--- config.mk ---
export PLATFORM = ihp-sg13g2
export DESIGN_NAME = apb_req_arbiter_flat
export DESIGN_NICKNAME = d
export VERILOG_FILES = /design/src/rtl/apb_arb_pkg.sv /design/src/rtl/apb_req_arbiter_if.sv /design/src/rtl/rr_arbiter.sv /design/src/rtl/apb_req_arbiter.sv /design/src/flat_wrapper.sv
export SDC_FILE = /design/constraint.sdc
export NUM_CORES = 1
export LEC_CHECK = 0
export BUFFER_PORTS_ARGS = -buffer_cell sg13g2_buf_2
export CAP_MARGIN = 20
export CORE_MARGIN = 20
export CORE_UTILIZATION = 47
export DETAILED_ROUTE_END_ITERATION = 8
export PLACE_DENSITY = 0.86
export SLEW_MARGIN = 30
export SYNTH_ARGS = -nofsm -noshare
export SYNTH_HDL_FRONTEND = slang
export SYNTH_SLANG_ARGS = --single-unit
--- constraint.sdc ---
create_clock -name i_apb_clk -period 1.5 [get_ports i_apb_clk]
set_clock_uncertainty 0.2 [all_clocks]
set_input_delay 0.3 -clock i_apb_clk [delete_from_list [all_inputs] [get_ports i_apb_clk]]
set_output_delay 0.3 -clock i_apb_clk [all_outputs]
set_load 0.01 [all_outputs]
--- src/rtl/apb_arb_pkg.sv ---
// Shared types and constants for the APB request arbiter: bus widths,
// the transfer-phase state encoding and the default access timeout.
package apb_arb_pkg;

    localparam int APB_DW                 = 32;
    localparam int APB_AW                 = 32;
    localparam int TIMEOUT_CYCLES_DEFAULT = 1024;

    // Phases of one APB transfer as seen by the arbiter.
    typedef enum logic [1:0] {
        ST_IDLE   = 2'd0,
        ST_SETUP  = 2'd1,
        ST_ACCESS = 2'd2,
        ST_DONE   = 2'd3
    } apb_state_e;

    // Width of an index into n requesters; never zero, so single-requester
    // builds still get a legal vector.
    function automatic int idx_width(input int n);
        return (n > 1) ? $clog2(n) : 1;
    endfunction

endpackage

--- src/rtl/apb_req_arbiter_if.sv ---
// Requester-side and APB-side signals of the arbiter, bundled so the
// arbiter and its environment connect through a single port.
interface apb_req_arbiter_if #(
    parameter int NUM_REQ = 2
);
    import apb_arb_pkg::*;

    // Requester side: packed per-requester fields, requester k at slice k.
    logic [NUM_REQ-1:0]        i_req_valid;
    logic [NUM_REQ-1:0]        i_req_write;
    logic [NUM_REQ*APB_AW-1:0] i_req_addr;
    logic [NUM_REQ*APB_DW-1:0] i_req_wdata;
    logic [NUM_REQ-1:0]        o_req_ack;
    logic [APB_DW-1:0]         o_rsp_rdata;
    logic                      o_rsp_err;
    logic [NUM_REQ-1:0]        o_grant;

    // APB master side.
    logic                      o_apb_psel;
    logic                      o_apb_penable;
    logic                      o_apb_pwrite;
    logic [APB_AW-1:0]         o_apb_paddr;
    logic [APB_DW-1:0]         o_apb_pwdata;
    logic                      i_apb_pready;
    logic                      i_apb_pserr;
    logic [APB_DW-1:0]         i_apb_prdata;

    // The arbiter drives requests onto APB.
    modport master (
        input  i_req_valid, i_req_write, i_req_addr, i_req_wdata,
        output o_req_ack, o_rsp_rdata, o_rsp_err, o_grant,
        output o_apb_psel, o_apb_penable, o_apb_pwrite, o_apb_paddr, o_apb_pwdata,
        input  i_apb_pready, i_apb_pserr, i_apb_prdata
    );

    // Requesters plus APB slave: the mirror image of the arbiter.
    modport slave (
        output i_req_valid, i_req_write, i_req_addr, i_req_wdata,
        input  o_req_ack, o_rsp_rdata, o_rsp_err, o_grant,
        input  o_apb_psel, o_apb_penable, o_apb_pwrite, o_apb_paddr, o_apb_pwdata,
        output i_apb_pready, i_apb_pserr, i_apb_prdata
    );

endinterface

--- src/rtl/rr_arbiter.sv ---
// Round-robin grant: combinational pick over the request vector starting
// at a registered pointer; the pointer moves past the winner when the
// grant is taken, so the winner becomes lowest priority next time.
module rr_arbiter
    import apb_arb_pkg::*;
#(
    parameter int NUM_REQ = 2,
    parameter int IDX_W   = idx_width(NUM_REQ)
) (
    input  logic               clk,
    input  logic               rst_n,
    input  logic [NUM_REQ-1:0] req,
    input  logic               grant_take,
    output logic [NUM_REQ-1:0] grant,
    output logic [IDX_W-1:0]   grant_idx,
    output logic               req_any
);

    // Index where the next search begins; 0 after reset so requester 0
    // wins the first contest.
    logic [IDX_W-1:0] ptr_q;
    logic [IDX_W-1:0] ptr_next;
    logic [IDX_W:0]   cand_sum;
    logic [IDX_W-1:0] cand;

    // Pick the first requesting index at or after the pointer, wrapping.
    always_comb begin
        // NOTE: every output gets a default before the loop; a path that
        // skips an assignment in always_comb would infer a latch.
        grant     = '0;
        grant_idx = '0;
        req_any   = 1'b0;
        cand_sum  = '0;
        cand      = '0;
        for (int i = 0; i < NUM_REQ; i++) begin
            cand_sum = {1'b0, ptr_q} + (IDX_W+1)'(i);
            if (cand_sum >= (IDX_W+1)'(NUM_REQ)) begin
                cand_sum = cand_sum - (IDX_W+1)'(NUM_REQ);
            end
            cand = cand_sum[IDX_W-1:0];
            if (!req_any && req[cand]) begin
                req_any     = 1'b1;
                grant[cand] = 1'b1;
                grant_idx   = cand;
            end
        end
    end

    // Slot after the current winner, wrapping at NUM_REQ.
    always_comb begin
        if (grant_idx == IDX_W'(NUM_REQ - 1)) begin
            ptr_next = '0;
        end else begin
            ptr_next = grant_idx + IDX_W'(1);
        end
    end

    // Advance the search pointer only when the grant is actually used.
    always_ff @(posedge clk or negedge rst_n) begin
        if (!rst_n) begin
            ptr_q <= '0;
        end else if (grant_take) begin
            // NOTE: sequential state uses non-blocking assignment so every
            // flop samples pre-edge values regardless of statement order.
            ptr_q <= ptr_next;
        end
    end

endmodule

--- src/rtl/apb_req_arbiter.sv ---
// Shares one APB master port among NUM_REQ register-access requesters.
// A granted request is registered onto APB, run through SETUP and ACCESS
// (bounded by an access timeout), and answered with a one-cycle ack that
// carries the captured read data and error flag.
module apb_req_arbiter
    import apb_arb_pkg::*;
#(
    parameter int NUM_REQ        = 2,
    parameter int TIMEOUT_CYCLES = TIMEOUT_CYCLES_DEFAULT
) (
    input  logic              i_apb_clk,
    input  logic              i_apb_rst_n,
    apb_req_arbiter_if.master bus
);

    localparam int IDX_W = idx_width(NUM_REQ);
    localparam int CNT_W = $clog2(TIMEOUT_CYCLES);
    localparam logic [CNT_W-1:0] CNT_LAST = CNT_W'(TIMEOUT_CYCLES - 1);

    if (TIMEOUT_CYCLES < 2 || TIMEOUT_CYCLES > 65535) begin : g_bad_timeout
        $error("apb_req_arbiter: TIMEOUT_CYCLES must be within 2..65535");
    end

    apb_state_e          state_q;
    apb_state_e          state_d;

    logic [NUM_REQ-1:0]  grant_q;
    logic [CNT_W-1:0]    cnt_q;
    logic                pwrite_q;
    logic [APB_AW-1:0]   paddr_q;
    logic [APB_DW-1:0]   pwdata_q;
    logic [APB_DW-1:0]   rdata_q;
    logic                err_q;

    logic                take_req;
    logic                capture_rsp;
    logic                timed_out;

    logic [NUM_REQ-1:0]  rr_grant;
    logic [IDX_W-1:0]    rr_idx;
    logic                rr_any;

    logic [APB_AW-1:0]   req_addr  [NUM_REQ];
    logic [APB_DW-1:0]   req_wdata [NUM_REQ];

    // Unpack the per-requester fields so the winner can be selected by index.
    for (genvar k = 0; k < NUM_REQ; k++) begin : g_unpack
        assign req_addr[k]  = bus.i_req_addr[k*APB_AW +: APB_AW];
        assign req_wdata[k] = bus.i_req_wdata[k*APB_DW +: APB_DW];
    end

    rr_arbiter #(
        .NUM_REQ (NUM_REQ),
        .IDX_W   (IDX_W)
    ) u_rr (
        .clk        (i_apb_clk),
        .rst_n      (i_apb_rst_n),
        .req        (bus.i_req_valid),
        .grant_take (take_req),
        .grant      (rr_grant),
        .grant_idx  (rr_idx),
        .req_any    (rr_any)
    );

    // Next-phase decision plus the one-cycle strobes that steer the datapath.
    always_comb begin
        state_d     = state_q;
        take_req    = 1'b0;
        capture_rsp = 1'b0;
        timed_out   = 1'b0;
        unique case (state_q)
            ST_IDLE: begin
                if (rr_any) begin
                    take_req = 1'b1;
                    state_d  = ST_SETUP;
                end
            end
            ST_SETUP: begin
                state_d = ST_ACCESS;
            end
            ST_ACCESS: begin
                // A slave answer on the last allowed cycle beats the timeout.
                if (bus.i_apb_pready) begin
                    capture_rsp = 1'b1;
                    state_d     = ST_DONE;
                end else if (cnt_q == CNT_LAST) begin
                    timed_out = 1'b1;
                    state_d   = ST_DONE;
                end
            end
            ST_DONE: begin
                state_d = ST_IDLE;
            end
            default: begin
                state_d = ST_IDLE;
            end
        endcase
    end

    // Phase register.
    always_ff @(posedge i_apb_clk or negedge i_apb_rst_n) begin
        if (!i_apb_rst_n) begin
            state_q <= ST_IDLE;
        end else begin
            state_q <= state_d;
        end
    end

    // Register the winning request; the copy lets the requester drop valid
    // mid-transfer. APB fields hold their values between transfers.
    always_ff @(posedge i_apb_clk or negedge i_apb_rst_n) begin
        if (!i_apb_rst_n) begin
            grant_q  <= '0;
            pwrite_q <= 1'b0;
            paddr_q  <= '0;
            pwdata_q <= '0;
        end else if (take_req) begin
            grant_q  <= rr_grant;
            pwrite_q <= bus.i_req_write[rr_idx];
            paddr_q  <= req_addr[rr_idx];
            pwdata_q <= req_wdata[rr_idx];
        end else if (state_q == ST_DONE) begin
            grant_q  <= '0;
        end
    end

    // Count ACCESS cycles; held at zero elsewhere so every ACCESS starts at 0.
    always_ff @(posedge i_apb_clk or negedge i_apb_rst_n) begin
        if (!i_apb_rst_n) begin
            cnt_q <= '0;
        end else if (state_q == ST_ACCESS) begin
            cnt_q <= cnt_q + CNT_W'(1);
        end else begin
            cnt_q <= '0;
        end
    end

    // Capture the response; err is only ever high during the DONE cycle,
    // while read data keeps its last value.
    always_ff @(posedge i_apb_clk or negedge i_apb_rst_n) begin
        if (!i_apb_rst_n) begin
            rdata_q <= '0;
            err_q   <= 1'b0;
        end else if (capture_rsp) begin
            rdata_q <= bus.i_apb_prdata;
            err_q   <= bus.i_apb_pserr;
        end else if (timed_out) begin
            rdata_q <= '0;
            err_q   <= 1'b1;
        end else begin
            err_q   <= 1'b0;
        end
    end

    assign bus.o_apb_psel    = (state_q == ST_SETUP) || (state_q == ST_ACCESS);
    assign bus.o_apb_penable = (state_q == ST_ACCESS);
    assign bus.o_apb_pwrite  = pwrite_q;
    assign bus.o_apb_paddr   = paddr_q;
    assign bus.o_apb_pwdata  = pwdata_q;
    assign bus.o_grant       = grant_q;
    assign bus.o_req_ack     = (state_q == ST_DONE) ? grant_q : '0;
    assign bus.o_rsp_rdata   = rdata_q;
    assign bus.o_rsp_err     = err_q;

endmodule

--- src/flat_wrapper.sv ---
// flat-port wrapper written by rule: the top's interface ports become plain ports
module apb_req_arbiter_flat import apb_arb_pkg::*;
#(
    parameter int NUM_REQ        = 2,
    parameter int TIMEOUT_CYCLES = TIMEOUT_CYCLES_DEFAULT
)
  (i_apb_clk, i_apb_rst_n, bus_i_req_valid, bus_i_req_write, bus_i_req_addr, bus_i_req_wdata, bus_o_req_ack, bus_o_rsp_rdata, bus_o_rsp_err, bus_o_grant, bus_o_apb_psel, bus_o_apb_penable, bus_o_apb_pwrite, bus_o_apb_paddr, bus_o_apb_pwdata, bus_i_apb_pready, bus_i_apb_pserr, bus_i_apb_prdata);
  apb_req_arbiter_if #(.NUM_REQ(NUM_REQ)) bus_i ();
  input  logic i_apb_clk;
  input  logic i_apb_rst_n;
  input wire logic [$bits(bus_i.i_req_valid)-1:0] bus_i_req_valid;
  input wire logic [$bits(bus_i.i_req_write)-1:0] bus_i_req_write;
  input wire logic [$bits(bus_i.i_req_addr)-1:0] bus_i_req_addr;
  input wire logic [$bits(bus_i.i_req_wdata)-1:0] bus_i_req_wdata;
  output wire logic [$bits(bus_i.o_req_ack)-1:0] bus_o_req_ack;
  output wire logic [$bits(bus_i.o_rsp_rdata)-1:0] bus_o_rsp_rdata;
  output wire logic [$bits(bus_i.o_rsp_err)-1:0] bus_o_rsp_err;
  output wire logic [$bits(bus_i.o_grant)-1:0] bus_o_grant;
  output wire logic [$bits(bus_i.o_apb_psel)-1:0] bus_o_apb_psel;
  output wire logic [$bits(bus_i.o_apb_penable)-1:0] bus_o_apb_penable;
  output wire logic [$bits(bus_i.o_apb_pwrite)-1:0] bus_o_apb_pwrite;
  output wire logic [$bits(bus_i.o_apb_paddr)-1:0] bus_o_apb_paddr;
  output wire logic [$bits(bus_i.o_apb_pwdata)-1:0] bus_o_apb_pwdata;
  input wire logic [$bits(bus_i.i_apb_pready)-1:0] bus_i_apb_pready;
  input wire logic [$bits(bus_i.i_apb_pserr)-1:0] bus_i_apb_pserr;
  input wire logic [$bits(bus_i.i_apb_prdata)-1:0] bus_i_apb_prdata;
  assign bus_i.i_req_valid = bus_i_req_valid;
  assign bus_i.i_req_write = bus_i_req_write;
  assign bus_i.i_req_addr = bus_i_req_addr;
  assign bus_i.i_req_wdata = bus_i_req_wdata;
  assign bus_o_req_ack = bus_i.o_req_ack;
  assign bus_o_rsp_rdata = bus_i.o_rsp_rdata;
  assign bus_o_rsp_err = bus_i.o_rsp_err;
  assign bus_o_grant = bus_i.o_grant;
  assign bus_o_apb_psel = bus_i.o_apb_psel;
  assign bus_o_apb_penable = bus_i.o_apb_penable;
  assign bus_o_apb_pwrite = bus_i.o_apb_pwrite;
  assign bus_o_apb_paddr = bus_i.o_apb_paddr;
  assign bus_o_apb_pwdata = bus_i.o_apb_pwdata;
  assign bus_i.i_apb_pready = bus_i_apb_pready;
  assign bus_i.i_apb_pserr = bus_i_apb_pserr;
  assign bus_i.i_apb_prdata = bus_i_apb_prdata;
  apb_req_arbiter #(.NUM_REQ(NUM_REQ), .TIMEOUT_CYCLES(TIMEOUT_CYCLES)) u_core (.i_apb_clk(i_apb_clk), .i_apb_rst_n(i_apb_rst_n), .bus(bus_i));
endmodule
==> impl_metrics.prom, run 1 <==
# TYPE chip_impl_metric gauge
chip_impl_info{name="run_status",value="complete, but fails checks"} 1
chip_impl_info{name="failed_checks",value="fanout limit"} 1
chip_impl_metric{name="syn-cell-area",unit="um2"} 9050
chip_impl_metric{name="dp_hpwl",unit="um"} 20200
chip_impl_metric{name="max-vdd-ir-drop",unit="mV"} 16.3
chip_impl_metric{name="worst-r2r-cell-count",unit=""} 8
chip_impl_info{name="synth_largest_area_cell",value="sg13g2_dfrbpq_1"} 1
chip_impl_metric{name="layout-area-overhead-vs-synth",unit="%"} 71.2
chip_impl_metric{name="timing.max_slew.rel_slack",unit="%"} 91.1
chip_impl_metric{name="place.gp.congestion",unit=""} 0.627
chip_impl_metric{name="ant_nets",unit=""} 0
chip_impl_metric{name="grt_antenna_before_repair",unit=""} 0
chip_impl_info{name="rsz_0062_raised_after_global_routing",value="true"} 1
chip_impl_metric{name="route.metal3.wl",unit="um"} 13200
chip_impl_metric{name="synthesis.area_per_instance",unit="um2"} 19.3
chip_impl_metric{name="max_freq",unit="MHz"} 673
chip_impl_info{name="critical_path.startpoint_type",value="flop"} 1
chip_impl_metric{name="fanout_violations",unit=""} 1
chip_impl_metric{name="pin_count_of_the_biggest_net_entering_global_routing",unit=""} 17
chip_impl_metric{name="p_int",unit="uW"} 9500
chip_impl_info{name="endpoint_kind_of_the_worst_setup_timing_path",value="primary output"} 1
chip_impl_metric{name="design.core.area",unit="um2"} 18800
chip_impl_metric{name="cts_buffers",unit=""} 49
chip_impl_metric{name="seq_area_frac_synth",unit="%"} 61.2
chip_impl_metric{name="clk_latency",unit="ps"} 430
chip_impl_metric{name="dp_cells",unit=""} 777
chip_impl_metric{name="arrival",unit="ps"} 990
chip_impl_metric{name="post_route_wl",unit="um"} 35000
chip_impl_metric{name="report.final.slew_viol_count",unit=""} 0
chip_impl_metric{name="final_period_minus_worst_setup_slack",unit="ps"} 1490
chip_impl_metric{name="synth.yosys.warnings",unit=""} 1
chip_impl_metric{name="finalNetCount",unit=""} 1170
chip_impl_metric{name="fraction_of_final_layout_cells_with_drive_strength_greater_than_1",unit="%"} 35.3
chip_impl_metric{name="grt_overflow",unit=""} 0
chip_impl_metric{name="floorplan.die.height",unit="um"} 179
chip_impl_metric{name="clkTransAtPathRegs",unit="ps"} 30
chip_impl_metric{name="timing.final.ws_setup",unit="ps"} 14.4
chip_impl_metric{name="grt_first_pass_wirelength",unit="um"} 48900
chip_impl_metric{name="pre_cts_ws",unit="ps"} -50.8
chip_impl_metric{name="residual_drc_count",unit=""} 0
chip_impl_metric{name="track_usage",unit="%"} 14.3
chip_impl_metric{name="switching_share",unit="%"} 27.4
chip_impl_metric{name="worst_ep_required_time",unit="ps"} 1000
chip_impl_metric{name="post-route-period-util",unit="%"} 99.0
chip_impl_metric{name="path_max_fanout",unit=""} 5
chip_impl_metric{name="clkSinkCount",unit=""} 113
chip_impl_metric{name="port_buffers",unit=""} 271
chip_impl_metric{name="hold_viol",unit=""} 0
chip_impl_metric{name="sequentialPowerShare",unit="%"} 49.6
chip_impl_metric{name="synth.ff_latch_count",unit=""} 113
chip_impl_metric{name="ios",unit=""} 272
chip_impl_metric{name="timing.max_cap.violations",unit=""} 0
chip_impl_info{name="setup.worst_path.class",value="flop to primary output"} 1
chip_impl_metric{name="tap_cells",unit=""} 0
chip_impl_metric{name="comb_power_share",unit="%"} 30.4
chip_impl_metric{name="cellPowerDensity",unit="nW/um2"} 845
chip_impl_metric{name="power.share.clock",unit="%"} 19.9
chip_impl_metric{name="timing.final.setup_violations",unit=""} 0
chip_impl_metric{name="vias",unit=""} 6201
chip_impl_metric{name="dieArea",unit="um2"} 32000
chip_impl_metric{name="placement_rows",unit=""} 36
chip_impl_info{name="synth_area_leaders",value="sg13g2_dfrbpq_1 (61%), sg13g2_nand2_1 (11%), sg13g2_a22oi_1 (7.9%)"} 1
chip_impl_metric{name="net-switching-power",unit="uW"} 3590
chip_impl_info{name="cts_root_buffer",value="sg13g2_buf_4"} 1
chip_impl_metric{name="cts.htree.levels",unit=""} 5
chip_impl_metric{name="cts.path.max_buffers",unit=""} 3
chip_impl_info{name="top_layer",value="Metal5"} 1
chip_impl_metric{name="floorplan.initialDensity",unit="%"} 48.1
chip_impl_metric{name="wl_metal2",unit="um"} 17700
chip_impl_info{name="tritoncts",value="done"} 1
chip_impl_metric{name="leakage",unit="uW"} 0.395
chip_impl_metric{name="antenna-diode-count",unit=""} 0
chip_impl_metric{name="metal4_wirelength",unit="um"} 3970
chip_impl_metric{name="yosys.area.top_type_share",unit="%"} 61.2
chip_impl_metric{name="initialDrtViolationCount",unit=""} 579
chip_impl_metric{name="avgRoutedWirePerCell",unit="um"} 34.4
chip_impl_metric{name="whs_path_depth",unit=""} 3
chip_impl_metric{name="fillerInstances",unit=""} 590
chip_impl_metric{name="instances_no_fill",unit=""} 1015
chip_impl_metric{name="syn_nets",unit=""} 637
chip_impl_metric{name="synthesis.instances",unit=""} 469
chip_impl_metric{name="detail_route.first_pass.iterations",unit=""} 4
chip_impl_metric{name="routed_via_density",unit=""} 6.11
chip_impl_metric{name="synth.lib_cells_used.distinct",unit=""} 24
chip_impl_info{name="timing.hold.worst.class",value="input pin to flop"} 1
chip_impl_metric{name="floorplan.die.width",unit="um"} 179
chip_impl_metric{name="worstMarginPinSlew",unit="ps"} 224
chip_impl_metric{name="first_global_vias",unit=""} 6017
## synthesized netlist by cell type
cell / number
sg13g2_nand2_1: 134
sg13g2_nor2_1: 13
sg13g2_o21ai_1: 2
sg13g2_dfrbpq_1: 113
sg13g2_nand3_1: 1
sg13g2_a22oi_1: 66
sg13g2_nand4_1: 2
sg13g2_and3_1: 4
sg13g2_buf_2: 11
sg13g2_nand2b_1: 1
sg13g2_xnor2_1: 7
sg13g2_a21o_1: 35
sg13g2_inv_1: 6
sg13g2_nor3_1: 6
sg13g2_a21oi_1: 1
sg13g2_nor2_2: 3
sg13g2_nand2b_2: 1
sg13g2_nor4_1: 1
sg13g2_xor2_1: 4
sg13g2_buf_1: 4
sg13g2_nand2_2: 1
sg13g2_and2_1: 33
sg13g2_buf_4: 5
sg13g2_buf_8: 15
## critical path, stage by stage (launching register included)
cell,delay (ps)
sg13g2_dfrbpq_2,230
sg13g2_buf_8,100
sg13g2_and3_1,130
sg13g2_buf_2,110
## through the flow
stage	power [uW]	setup TNS (ps)	area (um2)	hold WS, ps	utilization [%]
final	13100	0	15500	57.9	82.4
after global routing	13600	-34.1	15500	43.8	82.4
after CTS	12700	0	15400	41.6	82.0
after detailed placement	9830	-311	11700	73.9	62.3
after global placement	9680	0	11700	69.4	62.2
after floorplan	8090	0	9050	83.3	-
## registers in the layout, summed over array words and instances, names as in the netlist
| name | flops |
|---|---|
| u_core.cnt_q | 10 |
| u_core.bus.o_apb_pwrite | 1 |
| u_core.bus.o_apb_paddr | 32 |
| u_core.bus.o_grant | 2 |
| u_core.u_rr.ptr_q | 1 |
| u_core.state_q | 2 |
| u_core.bus.o_rsp_rdata | 32 |
| u_core.bus.o_apb_pwdata | 32 |
| u_core.bus.o_rsp_err | 1 |
## power by group through the flow
stage                     Combinational [uW]  Clock (uW)  Sequential [uW]
after floorplan                         1510           0             6580
final                                   3990        2610             6500
after detailed placement                3380           0             6460
after global placement                  3260           0             6410
after CTS                               3660        2570             6440
after global routing                    4260        2770             6580
## path summary, 6_finish.rpt
| path | slack (ps) | start | to |
|---|---|---|---|
| max | 10 | u_core.state_q[1] | bus_o_req_ack[0] |
| min | 60 | bus_i_req_valid[0] | u_core.bus.o_grant[0] |
| max reg2reg | 80 | u_core.state_q[0] | u_core.bus.o_apb_pwdata[9] |
| min reg2reg | 90 | u_core.bus.o_apb_pwdata[30] | u_core.bus.o_apb_pwdata[30] |
| max in group asynchronous | 260 | i_apb_rst_n | u_core.bus.o_apb_paddr[12] |
| min in group asynchronous | 320 | i_apb_rst_n | u_core.bus.o_apb_paddr[3] |
## cell families (layout without fill, tap and decap cells)
kind of cell	after synthesis	after routing	synth area share, %
flops	113	113	61.2
xor+xnor	11	11	1.76
buf+inv	41	587	6.49
simple gates	200	200	17.5
compound gates	104	104	13.1
## placed cells by master (no fill, tap or decap), drive strengths merged, types with 2 or more instances in the layout
| cell | synthesis | final |
|---|---|---|
| nor3 | 6 | 6 |
| a21o | 35 | 35 |
| nor2 | 16 | 16 |
| nand2 | 135 | 135 |
| a22oi | 66 | 66 |
| xor2 | 4 | 4 |
| dfrbpq | 113 | 113 |
| o21ai | 2 | 2 |
| and3 | 4 | 4 |
| nand2b | 2 | 2 |
| nand4 | 2 | 2 |
| buf | 35 | 398 |
| dlygate4sd3 | 0 | 168 |
| xnor2 | 7 | 7 |
| and2 | 33 | 33 |
| inv | 6 | 21 |
## metal layers
metal / global-route usage (%) / vias to the layer above
Metal5: 0 / -
Metal1: - / 2769
Metal4: 3.50 / 13
Metal3: 18.4 / 477
Metal2: 37.8 / 2942
## what timing repair did
item,in CTS,in global routing
endpoints found under the hold margin,100,0
pin swaps,0,2
resized for setup,5,5
setup buffers,1,6
endpoints found under the setup margin,3,27
hold buffers,168,0
## area by class of cell
| cell class | instances | area [um2] | area share (%) |
|---|---|---|---|
| Inverter | 6 | 34.5 | 0.222 |
| Sequential cell | 113 | 5540 | 35.7 |
| Clock buffer | 49 | 856 | 5.52 |
| Multi-Input combinational cell | 315 | 2930 | 18.9 |
| Clock inverter | 15 | 81.6 | 0.527 |
| Timing Repair Buffer | 517 | 6060 | 39.1 |
Note: power is estimated with default switching activity, not from simulation.
==> run 2: changes to the inputs <==
--- a/config.mk
+++ b/config.mk
@@ -7,6 +7,7 @@
 export LEC_CHECK = 0
 export BUFFER_PORTS_ARGS = -buffer_cell sg13g2_buf_2
 export CAP_MARGIN = 20
+export CORE_ASPECT_RATIO = 1.5
 export CORE_MARGIN = 20
 export CORE_UTILIZATION = 47
 export DETAILED_ROUTE_END_ITERATION = 8
==> impl_metrics.prom, run 2 (synthesized netlist as in run 1, its figures left out) <==
# TYPE chip_impl_metric gauge
chip_impl_info{name="run_status",value="complete, but fails checks"} 1
chip_impl_info{name="failed_checks",value="fanout limit"} 1
chip_impl_metric{name="cts_buffers",unit=""} 49
chip_impl_metric{name="clkSinkCount",unit=""} 113
chip_impl_metric{name="first_global_vias",unit=""} 6296
chip_impl_metric{name="layout-area-overhead-vs-synth",unit="%"} 77.8
chip_impl_metric{name="tap_cells",unit=""} 0
chip_impl_metric{name="floorplan.initialDensity",unit="%"} 48.3
chip_impl_metric{name="floorplan.die.height",unit="um"} 210
chip_impl_info{name="endpoint_kind_of_the_worst_setup_timing_path",value="flop"} 1
chip_impl_metric{name="design.core.area",unit="um2"} 18800
chip_impl_metric{name="max-vdd-ir-drop",unit="mV"} 18.3
chip_impl_metric{name="cts.htree.levels",unit=""} 5
chip_impl_metric{name="timing.max_slew.rel_slack",unit="%"} 90.1
chip_impl_info{name="rsz_0062_raised_after_global_routing",value="false"} 1
chip_impl_metric{name="report.final.slew_viol_count",unit=""} 0
chip_impl_metric{name="detail_route.first_pass.iterations",unit=""} 5
chip_impl_metric{name="path_max_fanout",unit=""} 8
chip_impl_metric{name="dieArea",unit="um2"} 32200
chip_impl_metric{name="pre_cts_ws",unit="ps"} -44.7
chip_impl_metric{name="worst_hold_slack",unit="ps"} 29.8
chip_impl_metric{name="grt_antenna_before_repair",unit=""} 0
chip_impl_info{name="rr_startpoint",value="u_core.state_q[1]"} 1
chip_impl_metric{name="avgRoutedWirePerCell",unit="um"} 36.5
chip_impl_metric{name="track_usage",unit="%"} 15.4
chip_impl_metric{name="initialDrtViolationCount",unit=""} 689
chip_impl_metric{name="worst_path_largest_cell_delay",unit="ps"} 230
chip_impl_metric{name="timing.final.setup_violations",unit=""} 0
chip_impl_metric{name="ios",unit=""} 272
chip_impl_metric{name="finalNetCount",unit=""} 1178
chip_impl_metric{name="cts.path.max_buffers",unit=""} 3
chip_impl_metric{name="hold_viol",unit=""} 0
chip_impl_metric{name="leakage",unit="uW"} 0.380
chip_impl_metric{name="timing.final.ws_setup",unit="ps"} 66.0
chip_impl_metric{name="clk_latency",unit="ps"} 360
chip_impl_metric{name="ant_nets",unit=""} 0
chip_impl_metric{name="worst-r2r-cell-count",unit=""} 6
chip_impl_info{name="timing.hold.worst.class",value="input pin to async pin"} 1
chip_impl_metric{name="pin_count_of_the_biggest_net_entering_global_routing",unit=""} 17
chip_impl_info{name="setup.worst_path.class",value="flop to flop"} 1
chip_impl_metric{name="place.gp.congestion",unit=""} 0.637
chip_impl_metric{name="fanout_violations",unit=""} 1
chip_impl_metric{name="fraction_of_final_layout_cells_with_drive_strength_greater_than_1",unit="%"} 34.9
chip_impl_metric{name="antenna-diode-count",unit=""} 0
chip_impl_info{name="crit-reg2reg-capture",value="u_core.bus.o_apb_pwdata[18]"} 1
chip_impl_metric{name="worstMarginPinSlew",unit="ps"} 248
chip_impl_info{name="cts_root_buffer",value="sg13g2_buf_8"} 1
chip_impl_info{name="tritoncts",value="done"} 1
chip_impl_info{name="final_cell_mix",value="sg13g2_buf_2 (286), sg13g2_dlygate4sd3_1 (166), sg13g2_nand2_1 (134), sg13g2_dfrbpq_1 (111), sg13g2_a22oi_1 (66)"} 1
chip_impl_metric{name="post_route_wl",unit="um"} 37400
chip_impl_metric{name="floorplan.die.width",unit="um"} 153
chip_impl_info{name="critical_path.startpoint_type",value="flop"} 1
chip_impl_info{name="cp_cell_sequence",value="nor2_2, and3_2, buf_4, buf_1, a22oi_1, nand2_1"} 1
chip_impl_metric{name="reg2reg_slack",unit="ps"} 70
chip_impl_metric{name="worst_ep_required_time",unit="ps"} 1530
chip_impl_metric{name="arrival",unit="ps"} 1470
chip_impl_metric{name="grt_overflow",unit=""} 0
chip_impl_metric{name="grt_first_pass_wirelength",unit="um"} 53200
chip_impl_metric{name="final_period_minus_worst_setup_slack",unit="ps"} 1430
chip_impl_metric{name="residual_drc_count",unit=""} 0
chip_impl_metric{name="timing.max_cap.violations",unit=""} 0
chip_impl_metric{name="cellPowerDensity",unit="nW/um2"} 940
chip_impl_metric{name="placement_rows",unit=""} 44
chip_impl_metric{name="port_buffers",unit=""} 271
chip_impl_metric{name="post-route-period-util",unit="%"} 95.6
chip_impl_metric{name="vias",unit=""} 6458
chip_impl_info{name="slowest_stage",value="sg13g2_dfrbpq_2"} 1
chip_impl_metric{name="clkTransAtPathRegs",unit="ps"} 30
chip_impl_metric{name="routed_via_density",unit=""} 6.31
chip_impl_metric{name="dp_hpwl",unit="um"} 20100
chip_impl_info{name="layout_commonest_cell",value="sg13g2_buf_2"} 1
chip_impl_metric{name="max_freq",unit="MHz"} 697
-- run 2: timing repair --
action	in CTS	in global routing
setup endpoints to repair	3	30
pin swaps	0	3
gates resized for setup	3	4
hold endpoints to repair	99	0
hold buffers	166	0
setup buffers	0	8
-- run 2: layout make-up --
cell class | count | area (um2)
Inverter | 6 | 32.7
Clock buffer | 49 | 1500
Clock inverter | 15 | 81.6
Timing Repair Buffer | 525 | 6010
Sequential cell | 113 | 5540
Multi-Input combinational cell | 315 | 2930
Fill cell | 501 | 2660
-- run 2: worst max-delay path by stage --
stage | from | end | slack [ps] | cells past startpoint
floorplan | u_core.cnt_q[1] | u_core.bus.o_rsp_rdata[10] | 350 | 7
global placement | bus_i_req_valid[0] | u_core.bus.o_apb_pwdata[17] | 100 | 7
detailed placement | bus_i_req_valid[0] | u_core.bus.o_apb_paddr[21] | -40 | 8
CTS | u_core.state_q[0] | bus_o_apb_penable | 8 | 4
global route | u_core.state_q[0] | bus_o_apb_penable | 10 | 4
finish | u_core.state_q[1] | u_core.bus.o_apb_pwdata[18] | 70 | 6
-- run 2: routing by layer --
metal / wire length (um) / part of all wire (%) / GRT usage (%)
Metal2: 17700 / 47 / 39.2
Metal3: 14300 / 38 / 20.1
Metal4: 5340 / 14 / 5.04
Metal5: 6 / 0.016 / 0
-- run 2: per-stage QoR --
step | total power [uW] | instances | instance area (um2) | setup TNS (ps) | util (%)
floorplan | 8090 | 469 | 9050 | 0 | -
global placement | 9670 | 784 | 11700 | 0 | 62.5
finish | 15100 | 1023 | 16100 | 0 | 85.8
global route | 15600 | 1023 | 16100 | 0 | 85.8
CTS | 14600 | 1015 | 16000 | 0 | 85.5
detailed placement | 9850 | 785 | 11700 | -197 | 62.5
-- run 2: critical path: cells and delay by family, from the launching register on --
family / cells / cell delay, ps
and+or+nand+nor: 3 / 390
buffers and inverters: 2 / 340
DFF: 1 / 230
AOI/OAI and AO/OA: 1 / 150
-- run 2: report_power, final --
part           internal (uW)  switching, uW
logic                   1910           2180
clock network           3180           1320
registers               5960            575
total                  11100           4080
==> run 3: changes to the inputs <==
--- a/config.mk
+++ b/config.mk
@@ -12,6 +12,7 @@
 export CORE_UTILIZATION = 47
 export DETAILED_ROUTE_END_ITERATION = 8
 export PLACE_DENSITY = 0.86
+export SETUP_SLACK_MARGIN = 0.4
 export SLEW_MARGIN = 30
 export SYNTH_ARGS = -nofsm -noshare
 export SYNTH_HDL_FRONTEND = slang
==> impl_metrics.prom, run 3 <==
# TYPE chip_impl_metric gauge
chip_impl_info{name="run_status",value="did not finish"} 1
chip_impl_info{name="flow.stopped_at",value="global routing (5_1_grt)"} 1
chip_impl_info{name="stop_error",value="[ERROR DPL-0038] Utilization greater than 100%, impossible to legalize"} 1
chip_impl_metric{name="yosys.area.top_type_share",unit="%"} 61.2
chip_impl_metric{name="cts.path.max_buffers",unit=""} 3
chip_impl_info{name="synth_common_cells",value="sg13g2_nand2_1 (134), sg13g2_dfrbpq_1 (113), sg13g2_a22oi_1 (66)"} 1
chip_impl_metric{name="synth.yosys.warnings",unit=""} 1
chip_impl_metric{name="port_buffers",unit=""} 271
chip_impl_metric{name="synth.lib_cells_used.distinct",unit=""} 24
chip_impl_metric{name="floorplan.die.width",unit="um"} 153
chip_impl_info{name="cts_root_buffer",value="sg13g2_buf_8"} 1
chip_impl_metric{name="seq_area_frac_synth",unit="%"} 61.2
chip_impl_metric{name="placement_rows",unit=""} 44
chip_impl_metric{name="cts_buffers",unit=""} 49
chip_impl_metric{name="dp_cells",unit=""} 780
chip_impl_info{name="synth_area_leaders",value="sg13g2_dfrbpq_1 (61%), sg13g2_nand2_1 (11%), sg13g2_a22oi_1 (7.9%)"} 1
chip_impl_metric{name="synthesis.area_per_instance",unit="um2"} 19.3
chip_impl_metric{name="floorplan.initialDensity",unit="%"} 48.3
chip_impl_metric{name="placed_cell_area",unit="um2"} 11600
chip_impl_metric{name="dp_hpwl",unit="um"} 20400
chip_impl_metric{name="synthesis.instances",unit=""} 469
chip_impl_info{name="synth.most_common_cell",value="sg13g2_nand2_1"} 1
chip_impl_info{name="grt-worst-endpoint",value="bus_o_apb_psel"} 1
chip_impl_metric{name="syn_nets",unit=""} 637
chip_impl_metric{name="clkSinkCount",unit=""} 113
chip_impl_info{name="synth_largest_area_cell",value="sg13g2_dfrbpq_1"} 1
chip_impl_metric{name="ios",unit=""} 272
chip_impl_info{name="worst-endpoint-pin-kind",value="top-level output"} 1
chip_impl_metric{name="cts.htree.levels",unit=""} 5
chip_impl_metric{name="floorplan.die.height",unit="um"} 210
chip_impl_metric{name="pin_count_of_the_biggest_net_entering_global_routing",unit=""} 17
chip_impl_metric{name="place.gp.congestion",unit=""} 0.649
chip_impl_info{name="dominantRegCellSynth",value="sg13g2_dfrbpq_1"} 1
chip_impl_metric{name="syn-cell-area",unit="um2"} 9050
chip_impl_metric{name="synth.ff_latch_count",unit=""} 113
-- run 3: cells by family after synthesis --
logic type      share of synthesized area, %
xor+xnor                                1.76
simple gates                            17.5
buf+inv                                 6.49
compound gates                          13.1
flops                                   61.2
-- run 3: what timing repair did --
item | 4_1_cts
setup buffers | 109
endpoints found under the setup margin | 209
resized for setup | 167
pin swaps | 81
endpoints found under the hold margin | 99
hold buffers | 166
-- run 3: stage by stage --
stage               worst slack (ps)  util (%)
floorplan                        364         -
global placement                 145      61.7
detailed placement             -1.99      61.7
CTS                              139      95.7
==> run 4: changes to the inputs <==
--- a/config.mk
+++ b/config.mk
@@ -7,12 +7,10 @@
 export LEC_CHECK = 0
 export BUFFER_PORTS_ARGS = -buffer_cell sg13g2_buf_2
 export CAP_MARGIN = 20
-export CORE_ASPECT_RATIO = 1.5
 export CORE_MARGIN = 20
-export CORE_UTILIZATION = 47
+export CORE_UTILIZATION = 40
 export DETAILED_ROUTE_END_ITERATION = 8
-export PLACE_DENSITY = 0.86
-export SETUP_SLACK_MARGIN = 0.4
+export PLACE_DENSITY_LB_ADDON = 0.15
 export SLEW_MARGIN = 30
 export SYNTH_ARGS = -nofsm -noshare
 export SYNTH_HDL_FRONTEND = slang
==> impl_metrics.prom, run 4 (synthesized netlist as in run 1, its figures left out) <==
# TYPE chip_impl_metric gauge
chip_impl_metric{name="place.gp.congestion",unit=""} 0.629
chip_impl_info{name="kind_of_cell_with_the_highest_combined_delay_on_the_critical_path",value="buffers and inverters"} 1
chip_impl_metric{name="clkSinkCount",unit=""} 113
chip_impl_metric{name="tap_cells",unit=""} 0
chip_impl_metric{name="residual_drc_count",unit=""} 0
chip_impl_metric{name="first_global_vias",unit=""} 5824
chip_impl_metric{name="dp_hpwl",unit="um"} 19600
chip_impl_info{name="run_status",value="complete, but fails checks"} 1
chip_impl_metric{name="grt_overflow",unit=""} 0
chip_impl_metric{name="fraction_of_final_layout_cells_with_drive_strength_greater_than_1",unit="%"} 35.4
chip_impl_metric{name="timing.final.setup_violations",unit=""} 0
chip_impl_metric{name="clk_latency",unit="ps"} 360
chip_impl_metric{name="track_usage",unit="%"} 11.1
chip_impl_metric{name="pin_count_of_the_biggest_net_entering_global_routing",unit=""} 17
chip_impl_metric{name="cts.htree.levels",unit=""} 5
chip_impl_metric{name="worst_path_largest_cell_delay",unit="ps"} 380
chip_impl_info{name="rsz_0062_raised_after_global_routing",value="false"} 1
chip_impl_metric{name="post-route-period-util",unit="%"} 95.6
chip_impl_metric{name="avgRoutedWirePerCell",unit="um"} 30.2
chip_impl_metric{name="fanout_violations",unit=""} 1
chip_impl_metric{name="grt_antenna_before_repair",unit=""} 0
chip_impl_metric{name="floorplan.die.width",unit="um"} 190
chip_impl_info{name="cts_root_buffer",value="sg13g2_buf_8"} 1
chip_impl_metric{name="worst_ep_required_time",unit="ps"} 1550
chip_impl_info{name="timing.critical_path.from",value="u_core.state_q[0]"} 1
chip_impl_metric{name="clkTransAtPathRegs",unit="ps"} 20
chip_impl_metric{name="p_total",unit="uW"} 14500
chip_impl_metric{name="post_route_wl",unit="um"} 30500
chip_impl_metric{name="final_period_minus_worst_setup_slack",unit="ps"} 1430
chip_impl_metric{name="worst-r2r-cell-count",unit=""} 6
chip_impl_metric{name="ios",unit=""} 272
chip_impl_metric{name="cellPowerDensity",unit="nW/um2"} 908
chip_impl_info{name="final_cell_mix",value="sg13g2_buf_2 (290), sg13g2_dlygate4sd3_1 (166), sg13g2_nand2_1 (134), sg13g2_dfrbpq_1 (111), sg13g2_a22oi_1 (66)"} 1
chip_impl_info{name="rr_startpoint",value="u_core.state_q[0]"} 1
chip_impl_metric{name="grt_first_pass_wirelength",unit="um"} 44500
chip_impl_info{name="failed_checks",value="fanout limit"} 1
chip_impl_metric{name="initialDrtViolationCount",unit=""} 365
chip_impl_metric{name="leakage",unit="uW"} 0.571
chip_impl_metric{name="timing.max_slew.rel_slack",unit="%"} 91.2
chip_impl_metric{name="vias",unit=""} 5594
chip_impl_metric{name="worst_hold_slack",unit="ps"} 13.6
chip_impl_metric{name="ant_nets",unit=""} 0
chip_impl_info{name="cp_cell_sequence",value="nor2_2, and3_1, buf_8, a22oi_1, dlygate4sd3_1, nand2_1"} 1
chip_impl_info{name="crit-reg2reg-capture",value="u_core.bus.o_apb_pwdata[6]"} 1
chip_impl_metric{name="fillerInstances",unit=""} 899
chip_impl_metric{name="timing.max_cap.violations",unit=""} 0
chip_impl_metric{name="worstMarginPinSlew",unit="ps"} 219
chip_impl_metric{name="arrival",unit="ps"} 1480
chip_impl_info{name="crit_path_end",value="u_core.bus.o_apb_pwdata[6]"} 1
chip_impl_info{name="critical_path.startpoint_type",value="flop"} 1
chip_impl_metric{name="routed_via_density",unit=""} 5.53
chip_impl_info{name="endpoint_kind_of_the_worst_setup_timing_path",value="flop"} 1
chip_impl_metric{name="antenna-diode-count",unit=""} 0
chip_impl_metric{name="path_max_fanout",unit=""} 8
chip_impl_metric{name="design.core.area",unit="um2"} 22100
chip_impl_metric{name="cp_num_buf_inv",unit=""} 2
chip_impl_metric{name="cts.path.max_buffers",unit=""} 3
chip_impl_info{name="setup.worst_path.class",value="flop to flop"} 1
chip_impl_metric{name="max_freq",unit="MHz"} 697
chip_impl_metric{name="layout-area-overhead-vs-synth",unit="%"} 76.7
chip_impl_metric{name="cp.depth",unit=""} 6
chip_impl_metric{name="port_buffers",unit=""} 271
chip_impl_info{name="tritoncts",value="done"} 1
chip_impl_info{name="timing.hold.worst.class",value="input pin to async pin"} 1
chip_impl_metric{name="detail_route.first_pass.iterations",unit=""} 5
chip_impl_metric{name="report.final.slew_viol_count",unit=""} 0
chip_impl_info{name="slowest_stage",value="sg13g2_dlygate4sd3_1"} 1
chip_impl_metric{name="cts_buffers",unit=""} 49
chip_impl_metric{name="dieArea",unit="um2"} 36300
chip_impl_metric{name="placement_rows",unit=""} 39
chip_impl_metric{name="fin_tns_setup",unit="ps"} 0
chip_impl_metric{name="finalNetCount",unit=""} 1167
chip_impl_metric{name="hold_viol",unit=""} 0
chip_impl_metric{name="max-vdd-ir-drop",unit="mV"} 16.9
chip_impl_metric{name="floorplan.die.height",unit="um"} 190
chip_impl_metric{name="reg2reg_slack",unit="ps"} 70
chip_impl_metric{name="floorplan.initialDensity",unit="%"} 40.9
chip_impl_info{name="layout_commonest_cell",value="sg13g2_buf_2"} 1
==> run 4: what timing repair did <==
item / in CTS / in global routing
gates cloned: 0 / 0
setup buffers: 0 / 3
resized for setup: 2 / 2
hold endpoints to repair: 99 / 0
pin swaps: 0 / 1
hold buffers: 166 / 0
setup endpoints to repair: 3 / 7
==> run 4: cell type report <==
cell class	instances	area (um2)	share of cell area (%)
sequential	113	5540	34.6
multi-input combinational	315	2930	18.3
inverter	6	32.7	0.204
clock buffer	49	1500	9.40
clock inverter	15	81.6	0.510
timing repair buffer	514	5910	37.0
==> run 4: worst min-delay path by stage <==
stage | start | endpoint | slack [ps] | cells past startpoint
floorplan | u_core.cnt_q[0] | u_core.cnt_q[0] | 80 | 1
finish | i_apb_rst_n | u_core.bus.o_apb_paddr[30] | 10 | 1
CTS | i_apb_rst_n | u_core.bus.o_apb_paddr[30] | 10 | 1
detailed placement | u_core.bus.o_apb_paddr[16] | u_core.bus.o_apb_paddr[16] | 70 | 2
global placement | u_core.bus.o_apb_paddr[31] | u_core.bus.o_apb_paddr[31] | 70 | 2
global route | i_apb_rst_n | u_core.bus.o_apb_paddr[30] | 10 | 1
==> run 4: per-layer routing <==
layer | share of wire [%] | GRT usage, % | wire length [um] | vias to the layer above
Metal4 | 4.6 | 0.717 | 1390 | 0
Metal2 | 55 | 30.0 | 16900 | 2627
Metal3 | 40 | 15.5 | 12200 | 196
Metal5 | 0 | 0 | 0 | -
Metal1 | - | - | - | 2771
==> run 4: power by group <==
group	switching, uW	internal, uW
sequential	482	5960
clock	1230	3180
combinational	1840	1840
==> run 4: per-stage QoR <==
step / worst slack [ps] / instance area, um2 / std cells / utilization (%)
5_1_grt: 13.4 / 16000 / 1012 / 72.2
4_1_cts: 5.47 / 16000 / 1009 / 72.1
3_3_place_gp: 123 / 11700 / 777 / 52.6
3_5_place_dp: 54.7 / 11700 / 779 / 52.7
6_report: 66.2 / 16000 / 1012 / 72.2
2_1_floorplan: 348 / 9050 / 469 / -
